### src/rtl/mux_scan_sequencer_if.sv
`default_nettype none
// ============================================================================
//  Module   : mux_scan_sequencer_if
//  Purpose  : Bundle of mux-control and snapshot-handshake signals shared by
//             the scan sequencer (master) and its environment (slave).
//  Revision : 1.0  initial release
// ============================================================================
interface mux_scan_sequencer_if #(
  parameter int N_CH  = 8,
  parameter int SEL_W = 3
);
  logic              start;
  logic              continuous;
  logic [N_CH-1:0]   ch_mask;
  logic [SEL_W-1:0]  sel;
  logic              mux_out;
  logic              busy;
  logic [N_CH-1:0]   snap_data;
  logic              snap_valid;
  logic              snap_ready;

  // Sequencer side: drives the mux select and presents snapshots.
  modport master (
    input  start, continuous, ch_mask, mux_out, snap_ready,
    output sel, busy, snap_data, snap_valid
  );

  // Environment side: requests scans, models the mux, consumes snapshots.
  modport slave (
    output start, continuous, ch_mask, mux_out, snap_ready,
    input  sel, busy, snap_data, snap_valid
  );
endinterface
`default_nettype wire

### src/rtl/mux_scan_sequencer.sv
`default_nettype none
// ============================================================================
//  Module   : mux_scan_sequencer
//  Purpose  : Steps an 8:1 mux through all enabled channels, holds each select
//             for SETTLE cycles, samples the mux output and delivers the packed
//             snapshot over valid/ready. Single-shot or continuous operation.
//  Revision : 1.0  initial release
// ============================================================================
module mux_scan_sequencer #(
  parameter int N_CH   = 8,
  parameter int SEL_W  = 3,
  parameter int SETTLE = 2
) (
  input  wire                  clk,
  input  wire                  rst,
  mux_scan_sequencer_if.master bus
);

  // A single-cycle settle still needs one counter bit to keep the datapath legal.
  localparam int CNT_W = (SETTLE > 1) ? $clog2(SETTLE) : 1;
  localparam logic [CNT_W-1:0] CNT_RELOAD = CNT_W'(SETTLE - 1);

  typedef enum logic [1:0] {
    ST_IDLE   = 2'd0,
    ST_SETTLE = 2'd1,
    ST_HOLD   = 2'd2
  } state_t;

  state_t            state;
  logic [N_CH-1:0]   mask_q;
  logic [N_CH-1:0]   acc;
  logic [CNT_W-1:0]  cnt;
  logic [SEL_W-1:0]  sel;
  logic              busy;
  logic [N_CH-1:0]   snap_data;
  logic              snap_valid;

  logic [SEL_W:0]    first_hit;   // {found, index} of lowest enabled channel in ch_mask
  logic [SEL_W:0]    next_hit;    // {found, index} of next enabled channel above sel
  logic [N_CH-1:0]   acc_upd;     // accumulator including the sample taken this cycle
  logic              launch;      // a new scan begins on this edge

  assign bus.sel        = sel;
  assign bus.busy       = busy;
  assign bus.snap_data  = snap_data;
  assign bus.snap_valid = snap_valid;

  // Lowest set bit of m at or above index lo; MSB of result flags a hit.
  function automatic logic [SEL_W:0] find_from(input logic [N_CH-1:0] m, input int lo);
    logic [SEL_W:0] r;
    r = '0;
    for (int i = N_CH - 1; i >= 0; i--) begin
      if ((i >= lo) && m[i]) begin
        r = {1'b1, SEL_W'(i)};
      end
    end
    return r;
  endfunction

  // Channel search, sample merge and scan-launch decision.
  always_comb begin
    first_hit = find_from(bus.ch_mask, 0);
    next_hit  = find_from(mask_q, int'(sel) + 1);
    acc_upd   = acc;
    acc_upd[sel] = bus.mux_out;
    launch    = ((state == ST_IDLE) && bus.start) ||
                ((state == ST_HOLD) && snap_valid && bus.snap_ready && bus.continuous);
  end

  // Scan FSM with registered select, busy and snapshot outputs.
  always_ff @(posedge clk or posedge rst) begin
    if (rst) begin
      state      <= ST_IDLE;
      mask_q     <= '0;
      acc        <= '0;
      cnt        <= '0;
      sel        <= '0;
      busy       <= 1'b0;
      snap_data  <= '0;
      snap_valid <= 1'b0;
    end else if (launch) begin
      // Same entry path from IDLE and from a continuous-mode handshake,
      // so back-to-back scans have no gap cycle.
      mask_q <= bus.ch_mask;
      acc    <= '0;
      busy   <= 1'b1;
      if (first_hit[SEL_W]) begin
        sel        <= first_hit[SEL_W-1:0];
        cnt        <= CNT_RELOAD;
        snap_valid <= 1'b0;
        state      <= ST_SETTLE;
      end else begin
        sel        <= '0;
        snap_data  <= '0;
        snap_valid <= 1'b1;
        state      <= ST_HOLD;
      end
    end else begin
      case (state)
        ST_IDLE: begin
          sel  <= '0;
          busy <= 1'b0;
        end
        ST_SETTLE: begin
          if (cnt != '0) begin
            cnt <= cnt - 1'b1;
          end else begin
            acc <= acc_upd;
            if (next_hit[SEL_W]) begin
              sel <= next_hit[SEL_W-1:0];
              cnt <= CNT_RELOAD;
            end else begin
              snap_data  <= acc_upd;
              snap_valid <= 1'b1;
              sel        <= '0;
              state      <= ST_HOLD;
            end
          end
        end
        ST_HOLD: begin
          if (snap_valid && bus.snap_ready) begin
            snap_valid <= 1'b0;
            busy       <= 1'b0;
            state      <= ST_IDLE;
          end
        end
        default: begin
          state <= ST_IDLE;
          busy  <= 1'b0;
          sel   <= '0;
        end
      endcase
    end
  end

endmodule
`default_nettype wire

### src/flat_wrapper.sv
// flat-port wrapper written by rule: the top's interface ports become plain ports
module mux_scan_sequencer_flat 
#(
  parameter int N_CH   = 8,
  parameter int SEL_W  = 3,
  parameter int SETTLE = 2
)
  (clk, rst, bus_start, bus_continuous, bus_ch_mask, bus_mux_out, bus_snap_ready, bus_sel, bus_busy, bus_snap_data, bus_snap_valid);
  mux_scan_sequencer_if #(.N_CH(N_CH), .SEL_W(SEL_W)) bus_i ();
  input  wire clk;
  input  wire rst;
  input wire logic [$bits(bus_i.start)-1:0] bus_start;
  input wire logic [$bits(bus_i.continuous)-1:0] bus_continuous;
  input wire logic [$bits(bus_i.ch_mask)-1:0] bus_ch_mask;
  input wire logic [$bits(bus_i.mux_out)-1:0] bus_mux_out;
  input wire logic [$bits(bus_i.snap_ready)-1:0] bus_snap_ready;
  output wire logic [$bits(bus_i.sel)-1:0] bus_sel;
  output wire logic [$bits(bus_i.busy)-1:0] bus_busy;
  output wire logic [$bits(bus_i.snap_data)-1:0] bus_snap_data;
  output wire logic [$bits(bus_i.snap_valid)-1:0] bus_snap_valid;
  assign bus_i.start = bus_start;
  assign bus_i.continuous = bus_continuous;
  assign bus_i.ch_mask = bus_ch_mask;
  assign bus_i.mux_out = bus_mux_out;
  assign bus_i.snap_ready = bus_snap_ready;
  assign bus_sel = bus_i.sel;
  assign bus_busy = bus_i.busy;
  assign bus_snap_data = bus_i.snap_data;
  assign bus_snap_valid = bus_i.snap_valid;
  mux_scan_sequencer #(.N_CH(N_CH), .SEL_W(SEL_W), .SETTLE(SETTLE)) u_core (.clk(clk), .rst(rst), .bus(bus_i));
endmodule
### config.mk
export PLATFORM = ihp-sg13g2
export DESIGN_NAME = mux_scan_sequencer_flat
export DESIGN_NICKNAME = d
export VERILOG_FILES = /design/src/rtl/mux_scan_sequencer_if.sv /design/src/rtl/mux_scan_sequencer.sv /design/src/flat_wrapper.sv
export SDC_FILE = /design/constraint.sdc
export NUM_CORES = 1
export LEC_CHECK = 0
export BUFFER_PORTS_ARGS = -buffer_cell sg13g2_buf_2
export CORE_UTILIZATION = 62
export CTS_CLUSTER_SIZE = 8
export DETAILED_ROUTE_END_ITERATION = 12
export PLACE_DENSITY = 0.92
export SLEW_MARGIN = 20
export SYNTH_ARGS = -nofsm -noshare
export SYNTH_HDL_FRONTEND = slang
export SYNTH_SLANG_ARGS = --single-unit
### constraint.sdc
create_clock -name clk -period 2.9 [get_ports clk]
set_input_delay 0.29 -clock clk [delete_from_list [all_inputs] [get_ports clk]]
set_output_delay 0.29 -clock clk [all_outputs]
set_load 0.1 [all_outputs]
=== After elaboration in Yosys (flattened, before gate mapping) ===
Cells that the tools add are included.

* Add/sub/neg operators: 2
* Magnitude comparators: 10
* Equality and inequality tests: 12
* Multiplexer cells: 51
* Reductions and logical operators: 25

{| class="wikitable"
|+ Operators with widths
! operator !! count
|-
| greater-or-equal comparator 4 x 32 -> 1 bit (first input constant) || 4
|-
| greater-or-equal comparator 3 x 32 -> 1 bit (first input constant) || 2
|-
| two-way mux 4 bit || 16
|-
| two-way mux 8 bit || 8
|-
| greater-or-equal comparator 1 x 32 -> 1 bit (first input constant) || 1
|-
| greater-or-equal comparator 2 x 32 -> 1 bit (first input constant) || 1
|-
| logical AND 1 bit || 14
|-
| two-way mux 1 bit || 12
|-
| two-way mux 3 bit || 4
|-
| AND reduction 4 bit || 3
|-
| two-way mux 2 bit || 5
|-
| bitwise mux 8 bit || 1
|-
| != test 2 x 1 -> 1 bit (second input constant) || 4
|-
| AND reduction 2 bit || 4
|-
| != test 2 bit (second input constant) || 3
|-
| != test 3 bit (second input constant) || 2
|-
| one-hot mux 2 bit (3 select lines) || 1
|-
| one-hot mux 3 bit (2 select lines) || 1
|-
| adder 3 x 1 -> 4 bit (second input constant) || 1
|-
| less-than comparator 3 x 4 -> 1 bit (second input constant) || 1
|-
| one-hot mux 1 bit (2 select lines) || 2
|-
| demux 1 bit (select 3 bit) || 1
|-
| greater-or-equal comparator 3 x 1 -> 1 bit (second input constant) || 1
|-
| != test 3 x 2 -> 1 bit (second input constant) || 1
|-
| other kinds (7) || 7
|}

* Register bits after elaboration: 32
* Input port bits: 14
* Output and inout bits: 13
* Logic and storage cells: 108

=== Depth between registers and ports, before layout ===
* Depth after elaboration: 15
* Mapped depth: 7
* Gate-level depth less buffers: 5

=== Worst setup path before layout ===
OpenSTA, ideal clock, no wires.

* Path kind: reg2reg
* Start: register u_core.sel[1] (netlist: u_core.bus.sel[1])
* End: register u_core.snap_data[0] (netlist: u_core.bus.snap_data[0])
* Setup time: 133 ps
* Arrival: 1249 ps
* Required time: 2767 ps
* Setup slack: 1518 ps
* Cell stages (with the launch flop): 8
* Buffers on the path: 2
* Clock period less this slack: 1382 ps
* Cell sequence: dfrbpq_1 -> buf_8 -> nand2_2 -> o21ai_1 -> nand3_1 -> buf_4 -> o21ai_1 -> nand4_1

* Word-level cells in the longest chain between the ends: 13
* Elaborated cells between the ends (all ways): 37
* Classes of those cells: 1 x add/sub; 10 x order compare; 1 x eq/ne; 15 x mux; 10 x reduce/logical

{| class="wikitable"
|+ Ends and longest elaborated chain
! element !! line !! RTL
|-
| start, declared || mux_scan_sequencer.sv:33 || <nowiki>logic [SEL_W-1:0] sel;</nowiki>
|-
| start signal, assigned || mux_scan_sequencer.sv:88 || <nowiki>sel <= first_hit[SEL_W-1:0];</nowiki>
|-
| start signal, assigned || mux_scan_sequencer.sv:110 || <nowiki>sel <= next_hit[SEL_W-1:0];</nowiki>
|-
| adder 3 x 1 -> 4 bit || mux_scan_sequencer.sv:63 || <nowiki>next_hit = find_from(mask_q, int'(sel) + 1);</nowiki>
|-
| greater-or-equal comparator 4 x 32 -> 1 bit || mux_scan_sequencer.sv:53 || <nowiki>if ((i >= lo) && m[i]) begin</nowiki>
|-
| logical AND 1 bit || mux_scan_sequencer.sv:53 ||
|-
| two-way mux 4 bit (8 in a row) || mux_scan_sequencer.sv:53 ||
|-
| != test 2 bit (no source line) || n/a ||
|-
| AND reduction 4 bit (no source line) || n/a ||
|-
| end signal, assigned || mux_scan_sequencer.sv:113 || <nowiki>snap_data <= acc_upd;</nowiki>
|-
| end, declared || mux_scan_sequencer.sv:35 || <nowiki>logic [N_CH-1:0] snap_data;</nowiki>
|}

Parallel ways exist; a longest one is shown, timed or not. The select of a mux whose other input is x is not followed.
A chain may end at the register's enable or synchronous reset.

=== Worst setup path after layout ===
* Start: register u_core.sel[2] (netlist: u_core.bus.sel[2])
* End: register u_core.snap_data[1] (netlist: u_core.bus.snap_data[1])

The elaborated chain is that of the path after synthesis.

==> impl_metrics.toml <==
[cells_and_area]
fin_nets = 292
diodes = 0
fillCellCount = 245
finalCoreUtilization = 0.722
drive_gt1_frac = 0.152
area_delta_synth_final_pct = 11.4

[clock_network]
root_buffer = "buf_4"
tritoncts = "built"
clk_latency_ns = 0.22
clk_path_buf_depth = 2
cts_resized = 0
path_clk_slew_ns = 0.04
cts_hold_buf = 0
htreeDepth = 3
clkSinkCount = 31
cts_setup_buffers = 0
cts_buffers = 9

[detailed_routing]
ant_nets = 0
drcViolationCount = 0
post_drt_wl_per_cell_um = 23.4
drt_pass1_iterations = 4
num_vias = 1810
via_per_inst = 6.53
drt-initial-drc-count = 198
drt-total-wl_mm = 6.48

[sta]
rsz0062_at_grt = "no"
fin_tns_setup_ns = 0
timing.final.crit_share = 0.471
relSlewSlack = 0.868
period_minus_slack_ns = 1.37
fin_skew_ns = 0.00647
slew_viol_final = 0
finalHoldViolCount = 0
tightest_slew_ns = 0.330
fmax_mhz = 732
setup_viol = 0
drv_fanout = 0

[power_and_ir_drop]
cellLeakagePower_nw = 115
powerDensity_nw_per_um2 = 593
irDropWorstVdd_uv = 3450

[worst_setup_path]
worstSetupStartpointType = "register"
crit_fanout = 8
crit_required_ns = 2.98
crit_arrival_ns = 1.44
reg2reg_slack_ns = 1.53
endpoint_kind = "register"
crit_type = "register to register"

[yosys]
ys_ff_latch = 31
syn_avg_cell_area_um2 = 14.9
synth_cell_types = 29
syn-instance-count = 232
yosysSeqAreaShare = 0.439
syn_area_um2 = 3460
syn_nets = 246
ys_warn_count = 1

[floorplanning]
rows = 19
dieArea_um2 = 12000
core_um2 = 5340
initial_utilization = 0.648
die_height_um = 110
num_io_pins = 27
n_tap_cell = 0
die_w_um = 110

[placed_design]
portBuffers = 26
place_hpwl_mm = 5.10
place_congestion = 0.465

[global_route]
grt.total_usage = 0.0796
antenna_found_initial = 0
grt_pass1_vias = 1821
overflow = 0
grt_max_degree = 9
grt_pass1_wl_mm = 10.8

[run]
drv_cap = 0

[hold_path]
hp-class = "primary input to register"

[outcome]
status = "complete, no violations"
critical path: stages (launching register included):
cell	delay, ns
dfrbpq_1	0.24
buf_1	0.18
inv_1	0.09
o21ai_1	0.07
nand3_1	0.20
buf_1	0.20
o21ai_1	0.14
nand4_1	0.12
final cells by class:
class                           count  area (um2)  area share
Clock buffer                        9         131      0.0339
Clock inverter                      1        5.44     0.00141
Inverter                           19         103      0.0268
Multi-Input combinational cell    170        1710       0.444
Sequential cell                    31        1520       0.394
Timing Repair Buffer               47         388       0.101
layout by cell type (no fill, tap or decap), types with 2 or more instances in the layout:
master and count:
buf_4 9, a22oi_1 13, nor3_1 7, a21oi_1 9, buf_2 26, nor2b_1 15
nand2b_1 4, and3_1 2, and2_1 3, nand2_2 2, buf_1 21, a21oi_2 2
o21ai_1 23, mux2_1 13, nand3_1 17, dfrbpq_1 31, nand2_1 23, nand4_1 18
nor2_1 10, inv_1 20, or2_1 2
metal layers:
layer | vias up | global-route usage | routed length [um]
Metal1 | 936 | - | -
Metal2 | 807 | 0.223 | 3630
Metal3 | 67 | 0.111 | 2560
Metal4 | 0 | 0 | 295
Metal5 | - | 0 | 0
cells in the mapped netlist (all sizes together):
master	count	area (um2)
nand3b	1	12.7
inv	19	103
buf	12	131
nor2b	15	136
o21ai	23	209
nand2b	5	50.8
nand3	17	154
a22oi	13	141
nor3	7	63.5
nand4	18	196
nor2	11	83.5
and3	2	25.4
a21o	1	12.7
nand2	25	189
a221oi	1	14.5
or2	2	18.1
and2	3	27.2
a21oi	11	111
dfrbpq	31	1520
mux2	14	256
nor4	1	10.9
kinds of logic (layout without fill, tap and decap cells):
logic type | Yosys count | count (layout) | synth area share
AOI/OAI and AO/OA | 49 | 49 | 0.141
DFF | 31 | 31 | 0.439
and+or+nand+nor | 107 | 107 | 0.279
muxes | 14 | 14 | 0.0739
buffers and inverters | 31 | 76 | 0.0676
power by group:
| part | total, mW | switching [mW] | internal (mW) |
|---|---|---|---|
| combinational | 1.12 | 0.743 | 0.380 |
| clock | 0.213 | 0.0987 | 0.114 |
| sequential | 0.952 | 0.114 | 0.838 |
state kept, by name (all words and copies together), names as in the netlist:
register,count
u_core.acc,8
u_core.bus.snap_data,8
u_core.mask_q,7
u_core.bus.sel,3
u_core.state,2
u_core.bus.busy,1
u_core.bus.snap_valid,1
u_core.cnt,1
per-stage QoR:
step	setup slack, ns	cell area, um2	power [mW]	hold WS [ns]	std cells
global placement	1.56	3720	2.03	0.307	267
global route	1.45	3860	2.43	0.249	277
floorplan	1.52	3460	1.85	0.288	232
finish	1.53	3860	2.29	0.257	277
detailed placement	1.49	3720	2.07	0.314	267
CTS	1.58	3860	2.28	0.249	277
worst paths after layout:
check / cells past startpoint / from / to
worst max-delay path: 7 / u_core.bus.sel[2] / u_core.bus.snap_data[1]
min in group asynchronous: 2 / rst / u_core.mask_q[6]
max in group asynchronous: 4 / rst / u_core.bus.snap_data[3]
worst max register to register: 7 / u_core.bus.sel[2] / u_core.bus.snap_data[1]
worst min register to register: 2 / u_core.acc[2] / u_core.acc[2]
worst min-delay path: 3 / bus_ch_mask[5] / u_core.mask_q[5]
Note: power is estimated with default switching activity, not from simulation.
